`src/rtl/mdio_pkg.sv`:
```
// Shared types and frame constants for the Clause 22 MDIO master.
package mdio_pkg;

   typedef enum logic [2:0] {
      IDLE,
      PRE,
      ST_OP,
      ADDR,
      TA,
      DATA,
      DONE
   } mdio_state_e;

   localparam logic [1:0] MDIO_ST    = 2'b01;
   localparam logic [1:0] MDIO_OP_WR = 2'b01;
   localparam logic [1:0] MDIO_OP_RD = 2'b10;
   localparam logic [1:0] MDIO_TA_WR = 2'b10;

   localparam int PRE_LEN  = 32;
   localparam int STOP_LEN = 4;
   localparam int ADDR_LEN = 10;
   localparam int TA_LEN   = 2;
   localparam int DATA_LEN = 16;

   // Number of MDC bit periods spent in each frame state.
   function automatic logic [5:0] state_len(input mdio_state_e s);
      case (s)
         PRE:     return 6'(PRE_LEN);
         ST_OP:   return 6'(STOP_LEN);
         ADDR:    return 6'(ADDR_LEN);
         TA:      return 6'(TA_LEN);
         DATA:    return 6'(DATA_LEN);
         default: return 6'd1;
      endcase
   endfunction

endpackage

```
`src/rtl/mdio_mdc_gen.sv`:
```
// MDC divider: DIV clk per half period, idle low, with strobes on the
// clk edges that will raise (rise_stb) and lower (fall_stb) mdc.
module mdio_mdc_gen #(
   parameter int DIV = 10
) (
   input  logic clk,
   input  logic rstn,
   input  logic clr,
   input  logic run,
   output logic mdc,
   output logic fall_stb,
   output logic rise_stb
);

   localparam int CW = $clog2(DIV);

   logic [CW-1:0] div_cnt;
   logic          term;

   assign term     = run && (div_cnt == CW'(DIV - 1));
   assign rise_stb = term & ~mdc;
   assign fall_stb = term & mdc;

   always_ff @(posedge clk or negedge rstn) begin
      if (!rstn) begin
         div_cnt <= '0;
         mdc     <= 1'b0;
      end else if (clr) begin
         div_cnt <= '0;
         mdc     <= 1'b0;
      end else if (run) begin
         if (term) begin
            div_cnt <= '0;
            mdc     <= ~mdc;
         end else begin
            div_cnt <= div_cnt + CW'(1);
         end
      end
   end

endmodule

```
`src/rtl/mdio_master.sv`:
```
// Clause 22 MDIO station master: one read/write frame per accepted command.
// Optional MDIO_PRE_SUPPRESS_EN adds a pre_suppress input that skips the preamble.
module mdio_master
   import mdio_pkg::*;
#(
   parameter int DIV = 10
) (
   input  logic        clk,
   input  logic        rstn,
   input  logic        soft_reset,
   input  logic        cmd_valid,
   output logic        cmd_ready,
   input  logic        cmd_rd,
   input  logic [4:0]  cmd_phyad,
   input  logic [4:0]  cmd_regad,
   input  logic [15:0] cmd_wdata,
`ifdef MDIO_PRE_SUPPRESS_EN
   input  logic        pre_suppress,
`endif
   output logic        rsp_valid,
   output logic [15:0] rsp_rdata,
   output logic        rsp_err,
   output logic        busy,
   output logic        mdc,
   output logic        mdio_o,
   output logic        mdio_oe,
   input  logic        mdio_i
);

   mdio_state_e state, state_nx;
   logic [5:0]  bit_cnt;
   logic [31:0] tx_sr;
   logic [15:0] rx_sr;
   logic        rd_q;
   logic        err_q;
   logic [31:0] frame;
   logic        accept;
   logic        run;
   logic        last_bit;
   logic        skip_pre;
   logic        fall_stb;
   logic        rise_stb;
   logic        tx_bit;
   logic        drv_o;
   logic        drv_oe;

`ifdef MDIO_PRE_SUPPRESS_EN
   assign skip_pre = pre_suppress;
`else
   assign skip_pre = 1'b0;
`endif

   assign cmd_ready = (state == IDLE) & ~soft_reset;
   assign accept    = cmd_valid & cmd_ready;
   assign busy      = (state != IDLE);
   assign run       = (state != IDLE) && (state != DONE);
   assign last_bit  = (bit_cnt == state_len(state) - 6'd1);
   assign frame     = {MDIO_ST, (cmd_rd ? MDIO_OP_RD : MDIO_OP_WR),
                       cmd_phyad, cmd_regad, MDIO_TA_WR, cmd_wdata};

   mdio_mdc_gen #(
      .DIV(DIV)
   ) u_mdc_gen (
      .clk      (clk),
      .rstn     (rstn),
      .clr      (soft_reset | accept),
      .run      (run),
      .mdc      (mdc),
      .fall_stb (fall_stb),
      .rise_stb (rise_stb)
   );

   always_comb begin
      state_nx = state;
      if (soft_reset) begin
         state_nx = IDLE;
      end else begin
         case (state)
            IDLE:    if (accept) state_nx = skip_pre ? ST_OP : PRE;
            PRE:     if (fall_stb && last_bit) state_nx = ST_OP;
            ST_OP:   if (fall_stb && last_bit) state_nx = ADDR;
            ADDR:    if (fall_stb && last_bit) state_nx = TA;
            TA:      if (fall_stb && last_bit) state_nx = DATA;
            DATA:    if (fall_stb && last_bit) state_nx = DONE;
            DONE:    state_nx = IDLE;
            default: state_nx = IDLE;
         endcase
      end
   end

   // Pad value for the bit that begins on this edge. The PRE->ST_OP edge
   // presents tx_sr[31] unshifted; every later bit edge looks one ahead.
   always_comb begin
      tx_bit = (state == IDLE) ? frame[31] :
               ((state == PRE) ? tx_sr[31] : tx_sr[30]);
      drv_o  = 1'b1;
      drv_oe = 1'b0;
      case (state_nx)
         PRE: begin
            drv_o  = 1'b1;
            drv_oe = 1'b1;
         end
         ST_OP, ADDR: begin
            drv_o  = tx_bit;
            drv_oe = 1'b1;
         end
         TA, DATA: begin
            if (!rd_q) begin
               drv_o  = tx_bit;
               drv_oe = 1'b1;
            end
         end
         default: begin
            drv_o  = 1'b1;
            drv_oe = 1'b0;
         end
      endcase
   end

   always_ff @(posedge clk or negedge rstn) begin
      if (!rstn) begin
         state     <= IDLE;
         bit_cnt   <= '0;
         mdio_o    <= 1'b1;
         mdio_oe   <= 1'b0;
         rsp_valid <= 1'b0;
         rsp_rdata <= '0;
         rsp_err   <= 1'b0;
      end else begin
         state     <= state_nx;
         rsp_valid <= (state == DATA) && (state_nx == DONE);
         if (soft_reset) begin
            bit_cnt   <= '0;
            mdio_o    <= 1'b1;
            mdio_oe   <= 1'b0;
            rsp_rdata <= '0;
            rsp_err   <= 1'b0;
         end else begin
            if (accept) begin
               bit_cnt <= '0;
            end else if (fall_stb) begin
               bit_cnt <= last_bit ? 6'd0 : bit_cnt + 6'd1;
            end
            if (accept || fall_stb) begin
               mdio_o  <= drv_o;
               mdio_oe <= drv_oe;
            end
            if ((state == DATA) && (state_nx == DONE) && rd_q) begin
               rsp_rdata <= rx_sr;
               rsp_err   <= err_q;
            end
         end
      end
   end

   // Frame shift registers; only meaningful between accept and DONE.
   always_ff @(posedge clk) begin
      if (accept) begin
         tx_sr <= frame;
         rd_q  <= cmd_rd;
         err_q <= 1'b0;
      end else begin
         if (fall_stb && (state != PRE)) begin
            tx_sr <= {tx_sr[30:0], 1'b0};
         end
         if (rise_stb && (state == TA) && (bit_cnt == 6'd1)) begin
            err_q <= mdio_i;
         end
         if (rise_stb && (state == DATA)) begin
            rx_sr <= {rx_sr[14:0], mdio_i};
         end
      end
   end

endmodule
```
`config.mk`:
```
export PLATFORM = asap7
export DESIGN_NAME = mdio_master
export DESIGN_NICKNAME = d
export VERILOG_FILES = /design/src/rtl/mdio_pkg.sv /design/src/rtl/mdio_mdc_gen.sv /design/src/rtl/mdio_master.sv
export SDC_FILE = /design/constraint.sdc
export NUM_CORES = 1
export LEC_CHECK = 0
export BUFFER_PORTS_ARGS = -buffer_cell BUFx4_ASAP7_75t_R
export CAP_MARGIN = 20
export CORE_MARGIN = 0.5
export CORE_UTILIZATION = 55
export CORNER = BC
export DETAILED_ROUTE_END_ITERATION = 6
export PLACE_DENSITY = 0.77
export RECOVER_POWER = 25
export SLEW_MARGIN = 5
export SYNTH_ARGS = -nofsm -noshare
export SYNTH_HDL_FRONTEND = slang
export SYNTH_HIERARCHICAL = 1
export SYNTH_MINIMUM_KEEP_SIZE = 0
export SYNTH_SLANG_ARGS = --single-unit
```
`constraint.sdc`:
```
# times in ps, capacitances in fF
create_clock -name clk -period 580 [get_ports clk]
set_clock_uncertainty 10 [all_clocks]
set_input_delay 174 -clock clk [delete_from_list [all_inputs] [get_ports clk]]
set_output_delay 174 -clock clk [all_outputs]
set_load 5 [all_outputs]
```
==> flow_metrics.py, run 1 <==
metrics = {
    "outcome": {
        "status": "finished clean",
    },
    "yosys": {
        "yosys-top-cells-area": "DFFHQNx1, DFFASRHQNx1, NAND2x1",
        "yosysSeqAreaShare_pct": 46.1,
        "async_reset_ff_share_pct": 40.5,
        "ys.flop_type": "DFFHQNx1",
        "ys_types": 40,
        "synth_common_cells": "DFFHQNx1, INVx1, NAND2x1",
        "synth.cell_area_um2": 59.6,
        "yosysTopAreaCell": "DFFHQNx1",
        "synth_top_area_share_pct": 24.4,
        "netlist_instances": 434,
        "avgSynthCellArea_um2": 0.137,
        "synthMostInstantiatedCell": "DFFHQNx1",
        "ys_warn_count": 33,
        "ys_ff_latch": 84,
    },
    "timing": {
        "fin_crit_sh_pct": 83.6,
        "slew_viol_final": 0,
        "fin_tns_setup_ps": 0,
        "rsz0062_at_grt": "no",
        "hold_viol": 0,
        "tightest_slew_ps": 201,
        "timing.final.ws_setup_ps": 95.0,
        "setup_viol": 0,
        "fmax_mhz": 2060,
        "min_period_ps": 485,
        "slew_headroom_pct": 37.1,
    },
    "critical_path": {
        "crit_start": "soft_reset",
        "arrival_ps": 301,
        "rr_endpoint": "rsp_rdata[2]",
        "ff2ff_path_depth": 11,
        "worstPathRequired_ps": 396,
        "cp-end-kind": "output port",
        "start_kind": "input port",
        "critical_path_class": "input port to output port",
        "rrSetupSlack_ps": 166,
        "worstPathMaxFanout": 25,
        "rr_startpoint": "state[1]",
        "critPathCapture": "cmd_ready",
    },
    "clocking": {
        "htree_num_levels": 3,
        "cts_hold_buf": 0,
        "cts_tree": "done",
        "cts.sinks": 84,
        "cts_root_buf": "BUFx2",
        "ctsLongestPathBuffers": 2,
        "clk_pin_slew_worst_paths_ps": 29,
        "cts_setup_buffers": 0,
        "cts_resized": 0,
        "numCtsBuffers": 9,
        "clk_latency_ps": 49,
    },
    "placed_design": {
        "io_buffers": 54,
        "gp_congestion": 0.537,
        "post-place-ws_ps": 112,
        "dp_hpwl_um": 636,
        "postPlaceCellArea_um2": 66.6,
    },
    "min_path": {
        "min_path_type": "flop to flop",
        "hold_depth": 1,
        "min_from": "err_q",
    },
    "pwr": {
        "p_leak_nw": 38.5,
        "vdd_ir_drop_max_mv": 2.45,
        "power_density_nw_per_um2": 6240,
    },
    "grt": {
        "overflow": 0,
        "grt_pass1_wl_um": 1630,
        "grt_pass1_vias": 3708,
        "grtUsageTotal_pct": 9.29,
        "grt_max_degree": 35,
    },
    "job": {
        "drv_cap": 0,
    },
    "final_layout": {
        "drive_gt1_share_pct": 28.1,
        "final.fill_count": 546,
        "fin_nets": 536,
        "stdcell_area_um2": 68.4,
        "area_growth_pct": 14.6,
        "antenna_cells": 0,
    },
    "detailed_routing": {
        "routed_via_density": 6.70,
        "wire_per_inst_um": 1.61,
        "wl_um": 940,
        "ant_nets": 0,
        "num_vias": 3922,
        "drtIter0Drc": 83,
        "dr.pass1.iters": 4,
        "drc": 0,
    },
    "floorplan": {
        "io_pins": 55,
        "die_area_um2": 130,
        "die_width_um": 11.4,
        "initial_core_util_pct": 56.1,
        "die_y_um": 11.4,
        "rows": 38,
        "core_area_um2": 106,
    },
}
## cells by family after synthesis
group / Yosys count / share of synthesized area, %
buffers and inverters: 80 / 7.73
AOI/OAI and AO/OA: 128 / 23.3
xor gates and xnor gates: 5 / 1.34
other: 2 / 0.147
DFF: 84 / 46.1
and+or+nand+nor: 135 / 21.5
## area by class of cell
class	count	area, um2	area share [%]
Tap cell	76	2.22	3.24
Timing Repair Buffer	54	5.45	7.98
Clock buffer	15	1.74	2.54
Clock inverter	1	0.102	0.149
Sequential cell	84	27.5	40.2
Tie cell	34	1.49	2.18
Multi-Input combinational cell	268	27.5	40.2
Inverter	53	2.42	3.54
## report_power, final
group	switching, mW	internal (mW)	total, mW
Clock	0.0748	0.0713	0.146
Sequential	0.0103	0.201	0.212
Combinational	0.0301	0.0383	0.0683
Total	0.115	0.311	0.426
## worst min-delay path by stage
stage	end
floorplan	rd_q
global placement	rd_q
global route	rsp_err
finish	rsp_err
CTS	rsp_err
detailed placement	rd_q
## metrics by stage
step	util [%]	power (mW)	hold WS [ps]	instances
after global routing	64.3	0.438	25.5	585
after detailed placement	62.6	0.287	25.8	569
final	64.3	0.426	22.6	585
after CTS	64.3	0.427	24.0	585
after global placement	62.6	0.286	25.0	569
after floorplan	-	0.274	24.2	466
## critical path, cell delays in order
cell,delay (ps)
BUFx2,35
INVx1,29
AND3x1,31
BUFx4,26
## layout by cell type (no fill, tap or decap), drive strengths merged, types with 9 or more instances in the layout
cell type,instances
OR3,25
AND2,11
DFFHQN,50
OA21,10
AO21,42
DFFASRHQN,34
OA211,29
NAND2,47
INV,54
AOI21,18
AND3,26
OAI21,24
BUF,69
TIEHI,34
NOR2,9
## per-layer routing
metal | vias up | wire [um] | track usage, %
M1 | 1572 | - | -
M2 | 2107 | 377 | 22.1
M3 | 203 | 468 | 17.9
M4 | 40 | 68 | 2.65
M5 | 0 | 25 | 3.11
M6 | 0 | 0 | 0
M7 | - | 0 | 0
## sequential cells by signal, summed over array words and instances, names as in the netlist
| signal | cells |
|---|---|
| u_mdc_gen/mdc | 1 |
| mdio_o | 1 |
| rsp_rdata | 16 |
| state | 3 |
| rx_sr | 16 |
| rsp_err | 1 |
| rd_q | 1 |
| u_mdc_gen/div_cnt | 4 |
| rsp_valid | 1 |
| mdio_oe | 1 |
| tx_sr | 32 |
| err_q | 1 |
| bit_cnt | 6 |
No activity file was read; power rests on OpenSTA's default activity.
==> run 2: changes to the inputs <==
==> constraint.sdc (replaced) <==
# times in ps, capacitances in fF
create_clock -name clk -period 470 [get_ports clk]
set_clock_uncertainty 10 [all_clocks]
set_input_delay 141 -clock clk [delete_from_list [all_inputs] [get_ports clk]]
set_output_delay 141 -clock clk [all_outputs]
set_load 5 [all_outputs]
==> run 2 against run 1 <==
  * Routed wire length up 4.5%
  * Final area up 0.47%
  * Cell count up 0.34%
  * Critical path type is now flop to flop
  * Critical endpoint is now rsp_rdata[10]
  * Highest routed layer unchanged
==> flow_metrics.py, run 2 (same netlist as run 1, synthesis figures left out) <==
metrics = {
    "floorplan": {
        "initial_core_util_pct": 56.1,
        "io_pins": 55,
        "die_area_um2": 130,
        "die_width_um": 11.4,
        "rows": 38,
        "die_y_um": 11.4,
        "core_area_um2": 106,
    },
    "pwr": {
        "vdd_ir_drop_max_mv": 2.46,
        "seqPwrFrac_pct": 50.4,
        "clockPowerShare_pct": 32.9,
        "sw_frac_of_total_pct": 28.6,
        "p_leak_nw": 38.8,
        "power.net_switching_mw": 0.148,
        "power_frac_comb_pct": 16.6,
        "power_density_nw_per_um2": 7520,
        "p_int_mw": 0.369,
    },
    "final_layout": {
        "final_util_pct": 64.6,
        "largest_reg_flops": 32,
        "antenna_cells": 0,
        "fin_nets": 538,
        "area_growth_pct": 15.2,
        "layout_commonest_cell": "BUFx4",
        "fin_cells": 587,
        "final_cell_mix": "BUFx4, DFFHQNx1, INVx1",
        "final.fill_count": 586,
        "drive_gt1_share_pct": 28.4,
        "reg.largest.list": "tx_sr x32, rsp_rdata x16, rx_sr x16",
        "largest-register": "tx_sr",
    },
    "job": {
        "drv_cap": 0,
    },
    "timing": {
        "rsz0062_at_grt": "no",
        "hold_viol": 0,
        "tightest_slew_ps": 142,
        "fin_tns_setup_ps": 0,
        "fin_crit_sh_pct": 86.9,
        "fmax_mhz": 2450,
        "holdWs_ps": 23.1,
        "slew_headroom_pct": 55.8,
        "min_period_ps": 408,
        "setup_viol": 0,
        "slew_viol_final": 0,
    },
    "grt": {
        "grt.m3_usage_pct": 19.9,
        "m2_usage_pct": 23.0,
        "grt_max_degree": 35,
        "m4_usage_pct": 2.83,
        "grtUsageTotal_pct": 9.88,
        "grt_pass1_wl_um": 1730,
        "overflow": 0,
        "grt_pass1_vias": 3889,
        "grt_busiest_layer": "M2",
    },
    "clocking": {
        "cts_tree": "done",
        "cts.sinks": 84,
        "cts_root_buf": "BUFx2",
        "cts_resized": 0,
        "cts_hold_buf": 0,
        "cts_setup_buffers": 0,
        "numCtsBuffers": 9,
        "htree_num_levels": 3,
        "ctsLongestPathBuffers": 2,
        "clk_latency_ps": 49,
        "clk_pin_slew_worst_paths_ps": 33,
    },
    "placed_design": {
        "dp_hpwl_um": 673,
        "dp_cells": 571,
        "io_buffers": 54,
        "gp_congestion": 0.588,
    },
    "detailed_routing": {
        "wl_um": 982,
        "dr.pass1.iters": 4,
        "drc": 0,
        "ant_nets": 0,
        "routed_via_density": 6.83,
        "wire_per_inst_um": 1.67,
        "drtIter0Drc": 64,
        "num_vias": 4007,
    },
    "min_path": {
        "hold_depth": 1,
        "min_path_type": "flop to flop",
    },
    "critical_path": {
        "ff2ff_path_depth": 11,
        "cp-end-kind": "flop",
        "worstPathMaxFanout": 18,
        "critical_path_class": "flop to flop",
        "start_kind": "flop",
        "arrival_ps": 433,
        "worstPathRequired_ps": 495,
    },
    "outcome": {
        "status": "finished clean",
    },
}
-- run 2: per-stage QoR --
stage | power [mW] | instance area [um2] | worst slack (ps)
3_3_place_gp | 0.353 | 66.8 | 68.9
6_report | 0.516 | 68.7 | 61.5
3_5_place_dp | 0.354 | 66.8 | 67.5
5_1_grt | 0.532 | 68.7 | 50.7
2_1_floorplan | 0.338 | 61.0 | 101
4_1_cts | 0.518 | 68.7 | 67.0
-- run 2: power groups by stage --
stage | sequential, mW | combinational [mW] | clock [mW]
after floorplan | 0.268 | 0.0698 | 0
after global placement | 0.269 | 0.0846 | 0
after detailed placement | 0.269 | 0.0856 | 0
after CTS | 0.261 | 0.0860 | 0.172
after global routing | 0.262 | 0.0901 | 0.180
final | 0.260 | 0.0859 | 0.170
-- run 2: worst max-delay path: stages, from the launching register on --
cell	delay, ps
DFFASRHQNx1	83
NOR2x1	31
OAI21x1	25
INVx2	10
OR5x2	47
NOR2x1	27
NAND2x1	9
AO221x1	32
NOR2x2	15
AND5x2	53
INVx4	26
OAI21x1	14
-- run 2: cell type report --
type                    instances  area, um2  area share, %
clock inverters                 4      0.554          0.807
flip-flops and latches         84       27.5           40.0
inverters                      53       2.42           3.52
clock buffers                  12       1.34           1.95
tie cells                      34       1.49           2.17
repair buffers                 56       5.72           8.32
well taps                      76       2.22           3.23
multi-input cells             268       27.5           40.0
-- run 2: final timing paths --
check	start	endpoint	slack, ps
worst min register to register	rx_sr[2]	rsp_rdata[2]	23
min in group asynchronous	rstn	u_mdc_gen/div_cnt[2]	95
worst min-delay path	rx_sr[2]	rsp_rdata[2]	23
max in group asynchronous	rstn	mdio_o	301
worst max-delay path	state[1]	rsp_rdata[10]	62
worst max register to register	state[1]	rsp_rdata[10]	62
-- run 2: per-layer routing --
layer  wire length (um)  vias up
M1                    -     1576
M2                  383     2158
M4                   83       35
M7                    0        -
M3                  494      238
M5                   21        0
M6                    0        0
==> run 3: changes to the inputs <==
--- a/config.mk
+++ b/config.mk
@@ -16,6 +16,4 @@
 export SLEW_MARGIN = 5
 export SYNTH_ARGS = -nofsm -noshare
 export SYNTH_HDL_FRONTEND = slang
-export SYNTH_HIERARCHICAL = 1
-export SYNTH_MINIMUM_KEEP_SIZE = 0
 export SYNTH_SLANG_ARGS = --single-unit
==> run 3 against run 2 <==
  * Sequential power up 2%
  * Clock power decreased by 21%
  * Die area shrank 0.63%
  * Global-route usage is 0.18 points lower
  * Count of clock-buffer cells in the layout grew 2
  * Sequential share of layout area increased by 0.84 points
  * First-iteration DRC count grew to 2.8 times the previous value
  * Final area fell by 2.1%
  * Synthesized cell count is 2.5% lower
  * Utilization fell by 1.0 points
  * Via count shrank 2.7%
  * Critical endpoint is now cmd_ready
  * Largest power group unchanged
==> flow_metrics.py, run 3 <==
metrics = {
    "floorplan": {
        "core_area_um2": 106,
        "initial_core_util_pct": 56.0,
        "die_area_um2": 129,
        "io_pins": 55,
        "rows": 38,
        "die_width_um": 11.4,
        "die_y_um": 11.4,
    },
    "placed_design": {
        "post-place-ws_ps": 80.7,
        "gp_congestion": 0.503,
        "io_buffers": 54,
        "dp_hpwl_um": 661,
        "dp_cells": 563,
        "postPlaceCellArea_um2": 66.0,
    },
    "yosys": {
        "synth.cell_area_um2": 59.2,
        "netlist_instances": 423,
        "ys.flop_type": "DFFHQNx1",
        "yosysSeqAreaShare_pct": 46.4,
        "synth_common_cells": "INVx1, DFFHQNx1, DFFASRHQNx1, NOR2x1, OR3x1",
        "ys_warn_count": 1,
        "ys_ff_latch": 84,
        "synth_top_area_share_pct": 24.6,
        "async_reset_ff_share_pct": 40.5,
        "yosys-top-cells-area": "DFFHQNx1, DFFASRHQNx1, AO221x1",
        "synthMostInstantiatedCell": "INVx1",
        "yosysTopAreaCell": "DFFHQNx1",
        "avgSynthCellArea_um2": 0.140,
        "ys_types": 41,
    },
    "grt": {
        "grtUsageTotal_pct": 9.70,
        "grt_pass1_vias": 3578,
        "overflow": 0,
        "grt_max_degree": 37,
        "grt_pass1_wl_um": 1590,
    },
    "final_layout": {
        "regArea_um2": 27.5,
        "reg.largest.list": "tx_sr x32, rsp_rdata x16, rx_sr x16",
        "area_growth_pct": 13.6,
        "fin_nets": 530,
        "largest-register": "tx_sr",
        "final_cell_mix": "INVx1, BUFx4, DFFHQNx1",
        "antenna_cells": 0,
        "multi_input_area_um2": 26.3,
        "final.fill_count": 547,
        "largest_reg_flops": 32,
        "fin_cells": 579,
        "drive_gt1_share_pct": 25.8,
        "final_util_pct": 63.6,
        "layout_commonest_cell": "INVx1",
        "stdcell_area_um2": 67.3,
    },
    "critical_path": {
        "cp-end-kind": "output port",
        "rrSetupSlack_ps": 121,
        "worstPathRequired_ps": 319,
        "critical_path_class": "input port to output port",
        "worstPathMaxFanout": 23,
        "arrival_ps": 240,
        "start_kind": "input port",
    },
    "clocking": {
        "cts_tree": "done",
        "cts_resized": 0,
        "ctsLongestPathBuffers": 2,
        "cts.sinks": 84,
        "cts_hold_buf": 0,
        "cts_root_buf": "BUFx2",
        "cts_setup_buffers": 0,
        "clk_latency_ps": 48,
        "numCtsBuffers": 9,
        "clk_pin_slew_worst_paths_ps": 29,
        "htree_num_levels": 3,
    },
    "job": {
        "drv_cap": 0,
    },
    "timing": {
        "min_period_ps": 391,
        "fin_tns_setup_ps": 0,
        "setup_viol": 0,
        "rsz0062_at_grt": "no",
        "fin_crit_sh_pct": 83.2,
        "slew_headroom_pct": 55.4,
        "hold_viol": 0,
        "timing.final.ws_setup_ps": 78.9,
        "tightest_slew_ps": 143,
        "slew_viol_final": 0,
        "fmax_mhz": 2560,
    },
    "pwr": {
        "power_density_nw_per_um2": 7030,
        "vdd_ir_drop_max_mv": 3.10,
        "p_leak_nw": 35.8,
    },
    "detailed_routing": {
        "routed_via_density": 6.73,
        "drc": 0,
        "ant_nets": 0,
        "wl_um": 956,
        "drtIter0Drc": 182,
        "wire_per_inst_um": 1.65,
        "num_vias": 3898,
        "dr.pass1.iters": 4,
    },
    "outcome": {
        "status": "finished clean",
    },
    "min_path": {
        "min_path_type": "flop to flop",
    },
}
-- run 3: cell count changes after synthesis, sizes merged, moves of 12 or more --
cell   change
AO21      -29
NAND2     -29
AND3      -12
NOR2      +25
OA211     -23
AND2      +15
INV       +13
AO221     +27
-- run 3: metal layers --
| metal | vias up | part of all wire [%] | wire length [um] | GRT usage, % |
|---|---|---|---|---|
| M2 | 2090 | 40 | 378 | 23.1 |
| M1 | 1541 | - | - | - |
| M3 | 223 | 49 | 464 | 18.9 |
| M7 | - | 0 | 0 | 0 |
| M4 | 40 | 8.2 | 78 | 2.11 |
| M6 | 0 | 0.21 | 2 | 0 |
| M5 | 4 | 3.3 | 32 | 3.63 |
-- run 3: final timing paths --
kind                       depth (start not counted)       start            end
max                                                4  soft_reset      cmd_ready
max reg2reg                                        7    state[1]   rsp_rdata[4]
max in group asynchronous                          1        rstn         mdio_o
min in group asynchronous                          1        rstn   rsp_rdata[4]
min                                                1   rx_sr[15]  rsp_rdata[15]
min reg2reg                                        1   rx_sr[15]  rsp_rdata[15]
-- run 3: critical path, cell delays in order --
cell and delay [ps]:
BUFx4 27, INVx1 21, AND2x2 23, BUFx4 22
-- run 3: kinds of logic after synthesis --
| family | synth area share (%) |
|---|---|
| xor gates and xnor gates | 1.38 |
| DFF | 46.4 |
| other | 0.0739 |
| AOI/OAI and AO/OA | 20.5 |
| buffers and inverters | 9.16 |
| and+or+nand+nor | 22.5 |
-- run 3: report_power, final --
part | leakage [nW] | total (mW) | switching [mW] | internal (mW)
Clock | 0.783 | 0.134 | 0.0883 | 0.0460
Combinational | 24.3 | 0.0739 | 0.0347 | 0.0392
Sequential | 10.7 | 0.265 | 0.0162 | 0.249
-- run 3: area by class of cell --
cell class | count | area share, %
Sequential cell | 84 | 40.8
Clock buffer | 14 | 1.63
Tie cell | 34 | 2.21
Multi-Input combinational cell | 247 | 39.1
Inverter | 66 | 4.31
Timing Repair Buffer | 56 | 8.41
Clock inverter | 2 | 0.217
Tap cell | 76 | 3.30
-- run 3: through the flow --
stage	power [mW]	hold slack, ps
2_1_floorplan	0.330	23.0
3_3_place_gp	0.346	24.3
3_5_place_dp	0.347	24.9
4_1_cts	0.475	22.4
5_1_grt	0.489	23.9
6_report	0.473	21.5
